<file path="config.mk">
export PLATFORM = asap7
export DESIGN_NAME = transmit
export DESIGN_NICKNAME = d
export VERILOG_FILES = /design/src/rtl/uart_pkg.sv /design/src/rtl/transmit_baud_timer.sv /design/src/rtl/transmit.sv
export SDC_FILE = /design/constraint.sdc
export NUM_CORES = 1
export LEC_CHECK = 0
export BUFFER_PORTS_ARGS = -buffer_cell BUFx2_ASAP7_75t_R
export CAP_MARGIN = 20
export CORE_UTILIZATION = 30
export CORNER = BC
export DETAILED_ROUTE_END_ITERATION = 7
export SYNTH_ARGS = -nofsm -noshare
export SYNTH_HDL_FRONTEND = slang
export SYNTH_SLANG_ARGS = --single-unit
</file>
<file path="constraint.sdc">
# times in ps, capacitances in fF
create_clock -name clk -period 270 [get_ports clk]
set_clock_uncertainty 20 [all_clocks]
set_input_delay 81 -clock clk [delete_from_list [all_inputs] [get_ports clk]]
set_output_delay 81 -clock clk [all_outputs]
set_load 3 [all_outputs]
</file>
<file path="src/rtl/uart_pkg.sv">
// Shared UART definitions used by both the transmit and receive sides of the serial link.
package uart_pkg;

  typedef enum logic [2:0] {
    IDLE,
    START,
    DATA,
    PARITY,
    STOP
  } state_t;

  localparam int DATA_BITS = 8;
  localparam int STOP_BITS = 1;

  // Total bits on the wire for one frame, start bit included.
  function automatic int frame_bits(input bit parity_en);
    return 1 + DATA_BITS + (parity_en ? 1 : 0) + STOP_BITS;
  endfunction

endpackage

</file>
<file path="src/rtl/transmit_baud_timer.sv">
// Reloadable bit-period down-counter: load restarts at CYCLES-1, tick while the count sits at 0.
module baud_timer #(
  parameter int CYCLES = 1250
) (
  input  logic clk,
  input  logic rst,
  input  logic load_i,
  output logic tick_o,
  output logic last_o
);

  localparam int W = (CYCLES > 2) ? $clog2(CYCLES) : 1;
  localparam logic [W-1:0] RELOAD = W'(CYCLES - 1);

  logic [W-1:0] count_q;

  always_ff @(posedge clk) begin
    if (!rst) begin
      count_q <= '0;
    end else if (load_i) begin
      count_q <= RELOAD;
    end else if (count_q != '0) begin
      count_q <= count_q - 1'b1;
    end
  end

  assign tick_o = (count_q == '0);
  // One clock before terminal count; lets the FSM register rdy for the final stop clock.
  assign last_o = (count_q == W'(1));

endmodule

</file>
<file path="src/rtl/transmit.sv">
// UART transmitter, 8N1 frames on txd from a stb/rdy byte source.
// Define TRANSMIT_PARITY_EN to insert an even-parity bit between data and stop (8E1).
//
// state  | meaning
// IDLE   | line at mark, rdy high, waiting for a byte
// START  | start bit (txd=0)
// DATA   | data bits LSB first, bit_idx 0..7
// PARITY | even parity of the latched byte (TRANSMIT_PARITY_EN only)
// STOP   | stop bit (txd=1); rdy high in its final clock for gapless back-to-back
module transmit
  import uart_pkg::*;
#(
  parameter real BAUDRATE  = 96e2,
  parameter real FREQUENCY = 12e6
) (
  input  logic       clk,
  input  logic       rst,
  input  logic       stb,
  input  logic [7:0] dat,
  output logic       rdy,
  output logic       txd
);

  localparam int CYCLES = $rtoi(FREQUENCY / BAUDRATE);

  if (CYCLES < 2) begin : g_cycles_check
    $error("transmit: FREQUENCY/BAUDRATE must give at least 2 clocks per bit");
  end

  state_t     state_q;
  logic [7:0] shift_q;
  logic [2:0] bit_idx_q;
  logic       txd_q;
  logic       rdy_q;
`ifdef TRANSMIT_PARITY_EN
  logic       parity_q;
`endif

  logic tick;
  logic last;
  logic accept;
  logic load;

  assign accept = stb && rdy_q;
  assign load   = accept ||
                  (tick && (state_q == START || state_q == DATA || state_q == PARITY));

  baud_timer #(
    .CYCLES (CYCLES)
  ) u_baud_timer (
    .clk    (clk),
    .rst    (rst),
    .load_i (load),
    .tick_o (tick),
    .last_o (last)
  );

  always_ff @(posedge clk) begin
    if (!rst) begin
      state_q   <= IDLE;
      shift_q   <= '0;
      bit_idx_q <= '0;
      txd_q     <= 1'b1;
      rdy_q     <= 1'b0;
`ifdef TRANSMIT_PARITY_EN
      parity_q  <= 1'b0;
`endif
    end else begin
      case (state_q)
        IDLE: begin
          txd_q <= 1'b1;
          rdy_q <= 1'b1;
          if (accept) begin
            state_q  <= START;
            txd_q    <= 1'b0;
            rdy_q    <= 1'b0;
            shift_q  <= dat;
`ifdef TRANSMIT_PARITY_EN
            parity_q <= ^dat;
`endif
          end
        end

        START: begin
          if (tick) begin
            state_q   <= DATA;
            txd_q     <= shift_q[0];
            shift_q   <= shift_q >> 1;
            bit_idx_q <= '0;
          end
        end

        DATA: begin
          if (tick) begin
            if (bit_idx_q == 3'(DATA_BITS - 1)) begin
`ifdef TRANSMIT_PARITY_EN
              state_q <= PARITY;
              txd_q   <= parity_q;
`else
              state_q <= STOP;
              txd_q   <= 1'b1;
`endif
            end else begin
              bit_idx_q <= bit_idx_q + 3'd1;
              txd_q     <= shift_q[0];
              shift_q   <= shift_q >> 1;
            end
          end
        end

`ifdef TRANSMIT_PARITY_EN
        PARITY: begin
          if (tick) begin
            state_q <= STOP;
            txd_q   <= 1'b1;
          end
        end
`endif

        STOP: begin
          if (tick) begin
            if (accept) begin
              state_q  <= START;
              txd_q    <= 1'b0;
              rdy_q    <= 1'b0;
              shift_q  <= dat;
`ifdef TRANSMIT_PARITY_EN
              parity_q <= ^dat;
`endif
            end else begin
              state_q <= IDLE;
              txd_q   <= 1'b1;
              rdy_q   <= 1'b1;
            end
          end else begin
            rdy_q <= last;
          end
        end

        default: begin
          state_q <= IDLE;
          txd_q   <= 1'b1;
          rdy_q   <= 1'b0;
        end
      endcase
    end
  end

  assign txd = txd_q;
  assign rdy = rdy_q;

endmodule
</file>
* After elaboration in Yosys (flattened, before gate mapping)
Cells that the tools add are included.
** Cells by class
- Add/sub/neg operators :: 2
- Multipliers :: 0
- Divide/modulo/power cells :: 0
- Magnitude comparators :: 0
- Equal/unequal tests :: 12
- Shifts and indexed selects :: 0
- Muxes and demuxes :: 27
- Bitwise operators :: 1
- Reduce and logical (&&, ||, !) cells :: 17
** Operator list (count)
- 8-bit two-way mux :: 5
- 8-bit one-hot mux with 4 select lines :: 1
- 3-bit two-way mux :: 8
- 11-bit two-way mux :: 2
- 3-bit one-hot mux with 4 select lines :: 1
- 11-bit by 1-bit equality test with 1-bit output, second input constant :: 1
- 11-bit zero test :: 1
- 11-bit nonzero test :: 1
- 11-bit by 1-bit subtractor with 11-bit output, second input constant :: 1
- 2-bit != test, second input constant :: 5
- 5-bit AND reduction :: 2
- 1-bit two-way mux :: 7
- 3-bit by 2-bit equality test with 1-bit output, second input constant :: 2
- 3-bit equality test, second input constant :: 2
- 3-bit one-hot mux with 2 select lines :: 1
- 1-bit one-hot mux with 4 select lines :: 1
- 4-bit AND reduction :: 1
- 2-bit nonzero test :: 2
- 4-bit nonzero test :: 1
- 2-bit OR reduction :: 2
- 3-bit by 1-bit adder with 3-bit output, second input constant :: 1
- 3-bit by 1-bit equality test with 1-bit output, second input constant :: 1
- 3-bit zero test :: 1
- 1-bit logical OR :: 3
- other kinds (5) :: 6
** Word-level totals
- Register bits :: 27
- Bits in latches :: 0
- RAM bits :: 0
- ROM bits :: 0
- Input port bits :: 11
- Output and inout bits :: 2
- Logic and storage cells :: 66
- Memories kept :: 0

* Logic depth before layout (Yosys ltp)
Gate-level depths: netlist of the first run.
- Depth in word-level cells :: 6
- Depth in mapped cells :: 7
- Mapped depth without buffers :: 5

* Cells and area by module
A second synthesis of the first run with hierarchy kept.
** Unflattened totals
- Cell total of the unflattened synthesis :: 179
- Area, all modules :: 22.220 µm²
** By module, submodules not included
- transmit :: instances 1, cells an instance 114, area each 13.734 µm², sequential area each 4.666 µm²
- baud_timer :: instances 1, cells an instance 65, area each 8.486 µm², sequential area each 3.208 µm²

* Worst setup path after synthesis of the first run
No wires, ideal clock.
- Path type :: input-to-reg
- Start point :: input stb
- End point :: register shift_q[7]
- Setup time :: 15.2 ps
- Data arrival time :: 181.6 ps
- Required time :: 234.8 ps
- Setup slack :: 53.3 ps
- Cell stages on the path :: 5
- Buffers on the path :: 1
- Cell sequence :: AND4x1 > OR3x1 > BUFx4f > AND5x1 > AO21x1
** Between the ends
- Word-level cells in the longest chain between the ends :: 4
** Ends and longest elaborated chain
- from (decl) :: RTL line transmit.sv:18 : input logic stb,
- 1-bit logical AND * :: RTL line transmit.sv:44 : assign accept = stb && rdy_q;
- 8-bit two-way mux *
- 8-bit two-way mux
- 8-bit one-hot mux with 4 select lines *
- to (signal assigned) :: RTL line transmit.sv:77 : shift_q <= dat;
- to (signal assigned) :: RTL line transmit.sv:88 : shift_q <= shift_q >> 1;
- to (signal assigned) :: RTL line transmit.sv:106 : shift_q <= shift_q >> 1;
- to (decl) :: RTL line transmit.sv:31 : logic [7:0] shift_q;
Every way passes the cells marked *; elsewhere a longest branch is shown, timed or not. The select of a mux whose other input is x is not followed.
A chain may end at the register's enable or synchronous reset.

* Worst setup path after layout of the first run
- Start point :: register state_q[1]
- End point :: register shift_q[7]
** Between the ends
- Word-level cells in the longest chain between the ends :: 3
- Elaborated cells on any way between the ends :: 11
- Those cells by class :: eq/ne: 7; mux: 1; reduce/logical: 3
** Ends and longest elaborated chain
- from (decl) :: RTL line transmit.sv:30 : state_t state_q;
- from (signal assigned) :: RTL line transmit.sv:60 : state_q <= IDLE;
- from (signal assigned) :: RTL line transmit.sv:74 : state_q <= START;
- from (signal assigned) :: RTL line transmit.sv:86 : state_q <= DATA;
- 3-bit by 2-bit equality test with 1-bit output (tied with other cells) :: RTL line transmit.sv:69 : case (state_q)
- 2-bit != test (no line) or 4-bit nonzero test (tied branches)
- 5-bit AND reduction (no line)
Parallel ways exist; a longest one is shown, timed or not.

==> metrics, run 1 <==
status complete, no violations; fillcell total 377; die area 114.5 um2; Port Buffer Count 12; period utilisation layout 86.87%; Antenna Nets Post-Route 0; Residual DRC 0; Initial Util 31.41%; Core Footprint 72.32 um2; final wirelength 382 um; DR vias/cell 5.992; routed len/inst 1.516 um; post-synthesis sequential area ratio 34.66%; fin. max-slew vios 0; grt total ovfl 0; CP cell instances XOR2x2, AND2x2, OAI21x1, AND5x1, AO21x1; Post-Syn Area 22.72 um2; GR Layer Usage M2 10.69%; Antenna Cells 0; Primary FF master, synth DFFHQNx1; share of layout cells above drive strength 1 36.32%; worst hold path type reg2reg; die height 10.70 um; fmax 4.264 GHz; Clock Tree Buf Depth 2; drt initial violations 28; GRT Total Usage 4.306%; TNS Setup 0 ps; crit end category register; hold buffers post-CTS 0; crit path from state_q[1]$_SDFFE_PN0P_; Register Area 7.873 um2; CTS HTree Levels 1; Multi-input gate area 12.95 um2; post-layout min period 234.5 ps; CTS resizes 0; P_leak 15.43 nW; Chip Width 10.70 um; worst hold start txd$_SDFFE_PN1P_; layer with the highest usage M2; flops & latches, synth 27; Clock transition at path regs 36 ps; DP HPWL 286.9 um; Bufs and invs on worst path 0; io pins 13; Max FO, Critical Path 15; CTS sink count 27; number of global-route vias before repair 1466; Data arrival, critical path 245 ps; CP required 280 ps; final layout net count 202; CTS tree built; RSZ-0062 raised after global routing false; critical path startpoint category register; first-pass GRT wire length 642 um; post-synth net total 192; CTS root buf BUFx2; total number of vias 1510; Top delay family on crit path flip-flops; async set-reset flop share out of synthesis 0%; Post-CTS Setup Inserts 0; max incr delay on CP 65 ps; final setup violation count 0; VDD IR max 5.059 mV; slowest cell on the critical path DFFHQNx1; Mapped Cells 181; FP Rows 31; Avg Inst Size Synth 0.1255 um2; area grow syn2layout 10.27%; Hold Vio Cnt, Final 0; Clock Latency Late Sink 39 ps; measured slew at the worst slew-check pin 92.47 ps; first-pass iteration count of the detailed router 4; max_cap viols 0; WHS 29.81 ps; M3 Usage GRT 8.292%; Rel. slew slack 71.10%; Setup CP Type reg2reg; gp weighted congestion 0.5183; largest net degree at the start of global routing 24; worst r2r src state_q[1]$_SDFFE_PN0P_; Power Dens Cells 32670 nW/um2; Synth cell types 31; M4 capacity usage during global routing 0.9376%; synth warn 1; CTS buffer count 3
[cell type report]
type | instances | area share (%)
clock buffers | 4 | 1.804
well taps | 62 | 7.218
repair buffers | 15 | 4.540
multi-input cells | 126 | 51.69
flip-flops and latches | 27 | 31.43
inverters | 18 | 3.318
[path summary, 6_finish.rpt]
| check | endpoint | slack [ps] | cells after the start |
|---|---|---|---|
| max | shift_q[7]$_SDFFE_PN0P_ | 35 | 5 |
| min | txd$_SDFFE_PN1P_ | 30 | 2 |
| max reg2reg | shift_q[7]$_SDFFE_PN0P_ | 35 | 5 |
| min reg2reg | txd$_SDFFE_PN1P_ | 30 | 2 |
[per-stage QoR]
stage          setup slack (ps)  util (%)  std cells  cell area, um2  total power, mW
2_1_floorplan             53.27         -        181           22.72           0.7157
3_3_place_gp              27.45     34.01        248           24.60           0.7362
3_5_place_dp              25.70     34.01        248           24.60           0.7366
4_1_cts                   36.25     34.64        252           25.05           0.8211
5_1_grt                   27.59     34.64        252           25.05           0.8475
6_report                  35.45     34.64        252           25.05           0.8183
[registers in the layout (all words and copies together) (netlist names)]
register and cells:
txd 1, rdy 1, u_baud_timer.count_q 11, shift_q 8, bit_idx_q 3, state_q 3
[worst reg2reg max path: cells and delay by family (launching register included)]
| kind | cells | stage delay [ps] |
|---|---|---|
| and+or+nand+nor | 2 | 56 |
| xor gates and xnor gates | 1 | 31 |
| DFF | 1 | 65 |
| AOI/OAI and AO/OA | 2 | 54 |
[where the power goes]
part	switching (mW)	internal (mW)	total, mW
clock	0.0480	0.0407	0.0887
combinational	0.220	0.224	0.444
sequential	0.0402	0.245	0.286
[routing by layer]
metal	routed length, um	part of all wire [%]
M5	7	1.8
M3	178	47
M6	0	0
M7	0	0
M4	16	4.2
M2	180	47
[kinds of logic (layout without fill, tap and decap cells)]
group                     count (synthesis)  in the layout  synth area share [%]
AOI/OAI and AO/OA                        58             58                 26.51
xor gates and xnor gates                  4              4                 2.824
buffers and inverters                    28             37                 8.344
DFF                                      27             27                 34.66
and+or+nand+nor                          64             64                 27.66
[placed cells by master, fill, tap and decap left out, types with 2 or more instances in the layout]
master and n:
INVx1 15, OAI21x1 3, AND3x1 14, AND5x1 2
XOR2x2 2, BUFx2 15, DFFHQNx1 27, NAND2x2 2
AND4x1 5, AOI21x1 4, NAND3x1 2, NAND2x1 7
XNOR2x2 2, INVx2 3, OA21x2 12, OR3x1 4
AND4x2 5, NOR2x1 9, AO21x1 24, BUFx3 3
AND2x2 10, AOI211x1 2, OA211x2 11
[Yosys cell counts, types with 5 or more instances]
| cell type | count | share of area [%] |
|---|---|---|
| AND3x1 | 14 | 5.4 |
| OA211x2 | 11 | 5.6 |
| AND4x1 | 5 | 2.2 |
| AO21x1 | 24 | 9.2 |
| DFFHQNx1 | 27 | 35 |
| OA21x2 | 12 | 5.4 |
| AND4x2 | 5 | 2.6 |
| INVx1 | 15 | 2.9 |
| AND2x2 | 10 | 3.9 |
| NAND2x1 | 7 | 2.7 |
| NOR2x1 | 9 | 3.5 |
Note: power is estimated with default switching activity, not from simulation.
==> run 2: changes to the inputs <==
--- a/config.mk
+++ b/config.mk
@@ -9,7 +9,10 @@
 export CAP_MARGIN = 20
 export CORE_UTILIZATION = 30
 export CORNER = BC
+export CTS_BUF_LIST = BUFx4_ASAP7_75t_R
 export DETAILED_ROUTE_END_ITERATION = 7
+export HOLD_SLACK_MARGIN = 5.0
+export PLACE_DENSITY_LB_ADDON = 0.15
 export SYNTH_ARGS = -nofsm -noshare
 export SYNTH_HDL_FRONTEND = slang
 export SYNTH_SLANG_ARGS = --single-unit
==> run 2 against run 1 <==
Effect of this change: non-clock buffer count is the same; worst setup slack better by 2.7 ps; hold slack got worse by 1.3 ps; maximum frequency rose by 1.1%; total power down 0.22%; highest routed layer unchanged; cell count unchanged; critical path depth did not move; die area unchanged; largest cell class unchanged; utilization down 0.081 points; critical path type unchanged.
==> metrics, run 2 (synthesis results as in run 1) <==
final layout net count 202; Clock Tree Buf Depth 2; FP Rows 31; die area 114.5 um2; CP cell instances AND3x2, NAND3x1, OAI21x1, NAND2x2, OA211x2; M4 capacity usage during global routing 1.695%; CTS resizes 0; final core occ 34.56%; P_leak 15.37 nW; final worst setup slack 38.12 ps; biggest regs u_baud_timer.count_q: 11 flops, shift_q: 8 flops; gp weighted congestion 0.5617; max_cap viols 0; Initial Util 31.41%; routed wl M4 30 um; Switch Pwr 318.3 uW; Power Dens Cells 32680 nW/um2; clock group share of total power 10.0%; Comb pwr share 55.1%; Data arrival, critical path 249 ps; GR Layer Usage M2 10.71%; Residual DRC 0; die height 10.70 um; final wirelength 432 um; period utilisation layout 85.88%; DR WL M3 212 um; DP Cell Count 248; M2 WL 183 um; worst hold path type reg2reg; Largest register FFs 11; GRT Total Usage 4.879%; critical path startpoint category register; CTS HTree Levels 1; drt initial violations 36; Antenna Cells 0; hold buffers post-CTS 0; Hold Vio Cnt, Final 0; DR vias/cell 6.389; Top reg by flops u_baud_timer.count_q; Top delay family on crit path simple AND/OR/NAND/NOR gates; slowest cell on the critical path DFFHQNx1; Max FO, Critical Path 15; internal power 498.2 uW; grt total ovfl 0; M3 Usage GRT 9.950%; final setup violation count 0; commonest non-fill, non-tap cell in the layout DFFHQNx1; Post-CTS Setup Inserts 0; Core Footprint 72.32 um2; Bufs and invs on worst path 0; CTS root buf BUFx4; Antenna Nets Post-Route 0; RSZ-0062 raised after global routing false; VDD IR max 5.140 mV; switching share of power 38.98%; total number of vias 1610; routed len/inst 1.714 um; Port Buffer Count 12; sequential cell fraction of total power 34.9%; CTS buffer count 3; Setup CP Type reg2reg; measured slew at the worst slew-check pin 92.88 ps; fin. max-slew vios 0; share of layout cells above drive strength 1 36.32%; CTS tree built; post-layout min period 231.9 ps; largest net degree at the start of global routing 24; number of global-route vias before repair 1568; io pins 13; layer with the highest usage M2; fmax 4.313 GHz; Clock transition at path regs 23 ps; first-pass GRT wire length 715 um; most frequent cells in the layout DFFHQNx1 (27), AO21x1 (24), INVx1 (15); first-pass iteration count of the detailed router 2; CTS sink count 27; TNS Setup 0 ps; max incr delay on CP 52 ps; Rel. slew slack 70.97%; CP required 287 ps; WHS 28.56 ps; Clock Latency Late Sink 42 ps; status complete, no violations; Post-Layout Cell Count 252; Placement Setup Slack 24.17 ps; Chip Width 10.70 um; area grow syn2layout 10.01%; crit end category register; DP HPWL 316.2 um
[run 2: final timing paths]
kind | start | to | slack [ps] | cells after the start
max | u_baud_timer.count_q[8]$_SDFFE_PP0P_ | shift_q[5]$_SDFFE_PN0P_ | 38 | 5
min | txd$_SDFFE_PN1P_ | txd$_SDFFE_PN1P_ | 29 | 2
max reg2reg | u_baud_timer.count_q[8]$_SDFFE_PP0P_ | shift_q[5]$_SDFFE_PN0P_ | 38 | 5
min reg2reg | txd$_SDFFE_PN1P_ | txd$_SDFFE_PN1P_ | 29 | 2
[run 2: routing by layer]
| metal | share of wire (%) | vias to the layer above |
|---|---|---|
| M2 | 42 | 891 |
| M3 | 49 | 61 |
| M7 | 0 | - |
| M6 | 0 | 0 |
| M1 | - | 654 |
| M5 | 1.2 | 0 |
| M4 | 6.9 | 4 |
[run 2: power groups by stage]
stage          clock, mW  combinational, mW  sequential (mW)
2_1_floorplan          0              0.430            0.286
3_3_place_gp           0              0.445            0.292
3_5_place_dp           0              0.448            0.292
4_1_cts           0.0834              0.449            0.285
5_1_grt           0.0874              0.470            0.289
6_report          0.0814              0.450            0.285
[run 2: layout make-up]
| type | count | area [um2] |
|---|---|---|
| fillers | 356 | 47.33 |
| multi-input cells | 126 | 12.95 |
| flip-flops and latches | 27 | 7.873 |
| well taps | 62 | 1.808 |
| repair buffers | 15 | 1.137 |
| inverters | 18 | 0.8311 |
| clock buffers | 3 | 0.3062 |
| clock inverters | 1 | 0.08748 |
[run 2: worst reg2reg max path, stage by stage, from the launching register on]
cell and delay, ps:
DFFHQNx1 52, AND3x2 29, NAND3x1 25, OAI21x1 40, NAND2x2 34, OA211x2 26
[run 2: per-stage QoR]
step                      cell area (um2)  power [mW]
after CTS                           24.99      0.8179
after global placement              24.60      0.7373
after detailed placement            24.60      0.7408
final                               24.99      0.8166
after floorplan                     22.72      0.7157
after global routing                24.99      0.8463
==> run 3: changes to the inputs <==
--- a/config.mk
+++ b/config.mk
@@ -7,6 +7,7 @@
 export LEC_CHECK = 0
 export BUFFER_PORTS_ARGS = -buffer_cell BUFx2_ASAP7_75t_R
 export CAP_MARGIN = 20
+export CORE_ASPECT_RATIO = 0.7
 export CORE_UTILIZATION = 30
 export CORNER = BC
 export CTS_BUF_LIST = BUFx4_ASAP7_75t_R
==> run 3 against run 2 <==
Effect of this change: wire length down 1.6%; sequential power about the same; cell count down 4.0%; global-route usage down 0.20 points; via count unchanged; non-clock buffer count unchanged; critical path depth unchanged; design area down 1.1%; largest cell class unchanged; largest power group unchanged; highest routed layer unchanged.
==> metrics, run 3 (synthesis results as in run 1) <==
TNS Setup 0 ps; Clock Tree Buf Depth 2; commonest non-fill, non-tap cell in the layout DFFHQNx1; critical path startpoint category register; final setup violation count 0; Largest register FFs 11; grt total ovfl 0; CTS resizes 0; first-pass iteration count of the detailed router 4; post-layout min period 232.2 ps; GRT Total Usage 4.684%; Power Dens Cells 33120 nW/um2; CTS HTree Levels 1; final worst setup slack 37.79 ps; DP HPWL 305.3 um; CTS root buf BUFx4; CTS sink count 27; number of global-route vias before repair 1442; routed len/inst 1.756 um; Clock Latency Late Sink 42 ps; Initial Util 31.21%; final wirelength 425 um; measured slew at the worst slew-check pin 94.60 ps; P_leak 15.38 nW; most frequent cells in the layout DFFHQNx1 (27), AO21x1 (24), INVx1 (15); total number of vias 1610; Setup CP Type reg2reg; CTS tree built; Clock transition at path regs 21 ps; Core Footprint 72.78 um2; first-pass GRT wire length 691 um; io pins 13; FP Rows 26; Data arrival, critical path 246 ps; share of layout cells above drive strength 1 36.32%; VDD IR max 4.911 mV; gp weighted congestion 0.5708; hold buffers post-CTS 0; biggest regs u_baud_timer.count_q: 11 flops, shift_q: 8 flops; CTS buffer count 3; final layout net count 202; Residual DRC 0; period utilisation layout 86.00%; max_cap viols 0; Antenna Nets Post-Route 0; Port Buffer Count 12; die area 115.1 um2; drt initial violations 56; fmax 4.307 GHz; Max FO, Critical Path 15; Chip Width 12.40 um; Hold Vio Cnt, Final 0; fin. max-slew vios 0; Antenna Cells 0; Placement Setup Slack 25.01 ps; RSZ-0062 raised after global routing false; CP required 284 ps; Top reg by flops u_baud_timer.count_q; status complete, no violations; area grow syn2layout 8.792%; crit end category register; DR vias/cell 6.653; die height 9.280 um; largest net degree at the start of global routing 24; Post-CTS Setup Inserts 0; worst hold path type reg2reg; fillcell total 347; Rel. slew slack 70.44%
## run 3: metal layers
layer | track usage [%] | vias up | wire, um
M3 | 7.521 | 103 | 171
M1 | - | 654 | -
M6 | 0 | 0 | 0
M7 | 0 | - | 0
M5 | 1.556 | 0 | 19
M2 | 12.48 | 837 | 202
M4 | 1.550 | 16 | 32
## run 3: final cells by class
| type | instances | area [um2] | area share, % |
|---|---|---|---|
| Sequential cell | 27 | 7.873 | 31.86 |
| Multi-Input combinational cell | 126 | 12.95 | 52.39 |
| Tap cell | 52 | 1.516 | 6.136 |
| Inverter | 18 | 0.8311 | 3.363 |
| Timing Repair Buffer | 15 | 1.137 | 4.602 |
| Clock buffer | 4 | 0.4082 | 1.652 |
## run 3: worst paths after layout
path                            from                 endpoint  slack, ps  cells past startpoint
min reg2reg         txd$_SDFFE_PN1P_         txd$_SDFFE_PN1P_         28                      2
max          state_q[1]$_SDFFE_PN0P_  shift_q[4]$_SDFFE_PN0P_         38                      5
max reg2reg  state_q[1]$_SDFFE_PN0P_  shift_q[4]$_SDFFE_PN0P_         38                      5
min                 txd$_SDFFE_PN1P_         txd$_SDFFE_PN1P_         28                      2
## run 3: per-stage QoR
step | power (mW) | hold WS, ps | area [um2] | util (%) | instances
finish | 0.8185 | 28.20 | 24.71 | 33.95 | 242
global route | 0.8480 | 31.04 | 24.71 | 33.95 | 242
CTS | 0.8195 | 28.54 | 24.71 | 33.95 | 242
detailed placement | 0.7403 | 27.95 | 24.30 | 33.39 | 238
global placement | 0.7399 | 27.93 | 24.30 | 33.39 | 238
floorplan | 0.7157 | 26.38 | 22.72 | - | 181
## run 3: critical path: stages (launching register included)
cell	delay, ps
DFFHQNx1	63
XOR2x2	33
AND2x2	15
OAI21x1	32
NAND2x2	33
OA211x2	26
## run 3: power by group
group	switching, mW	internal (mW)	leakage, nW	total (mW)
Sequential	0.0399	0.245	4.36	0.285
Combinational	0.227	0.224	10.7	0.451
Clock	0.0465	0.0357	0.304	0.0823
Total	0.314	0.505	15.4	0.819
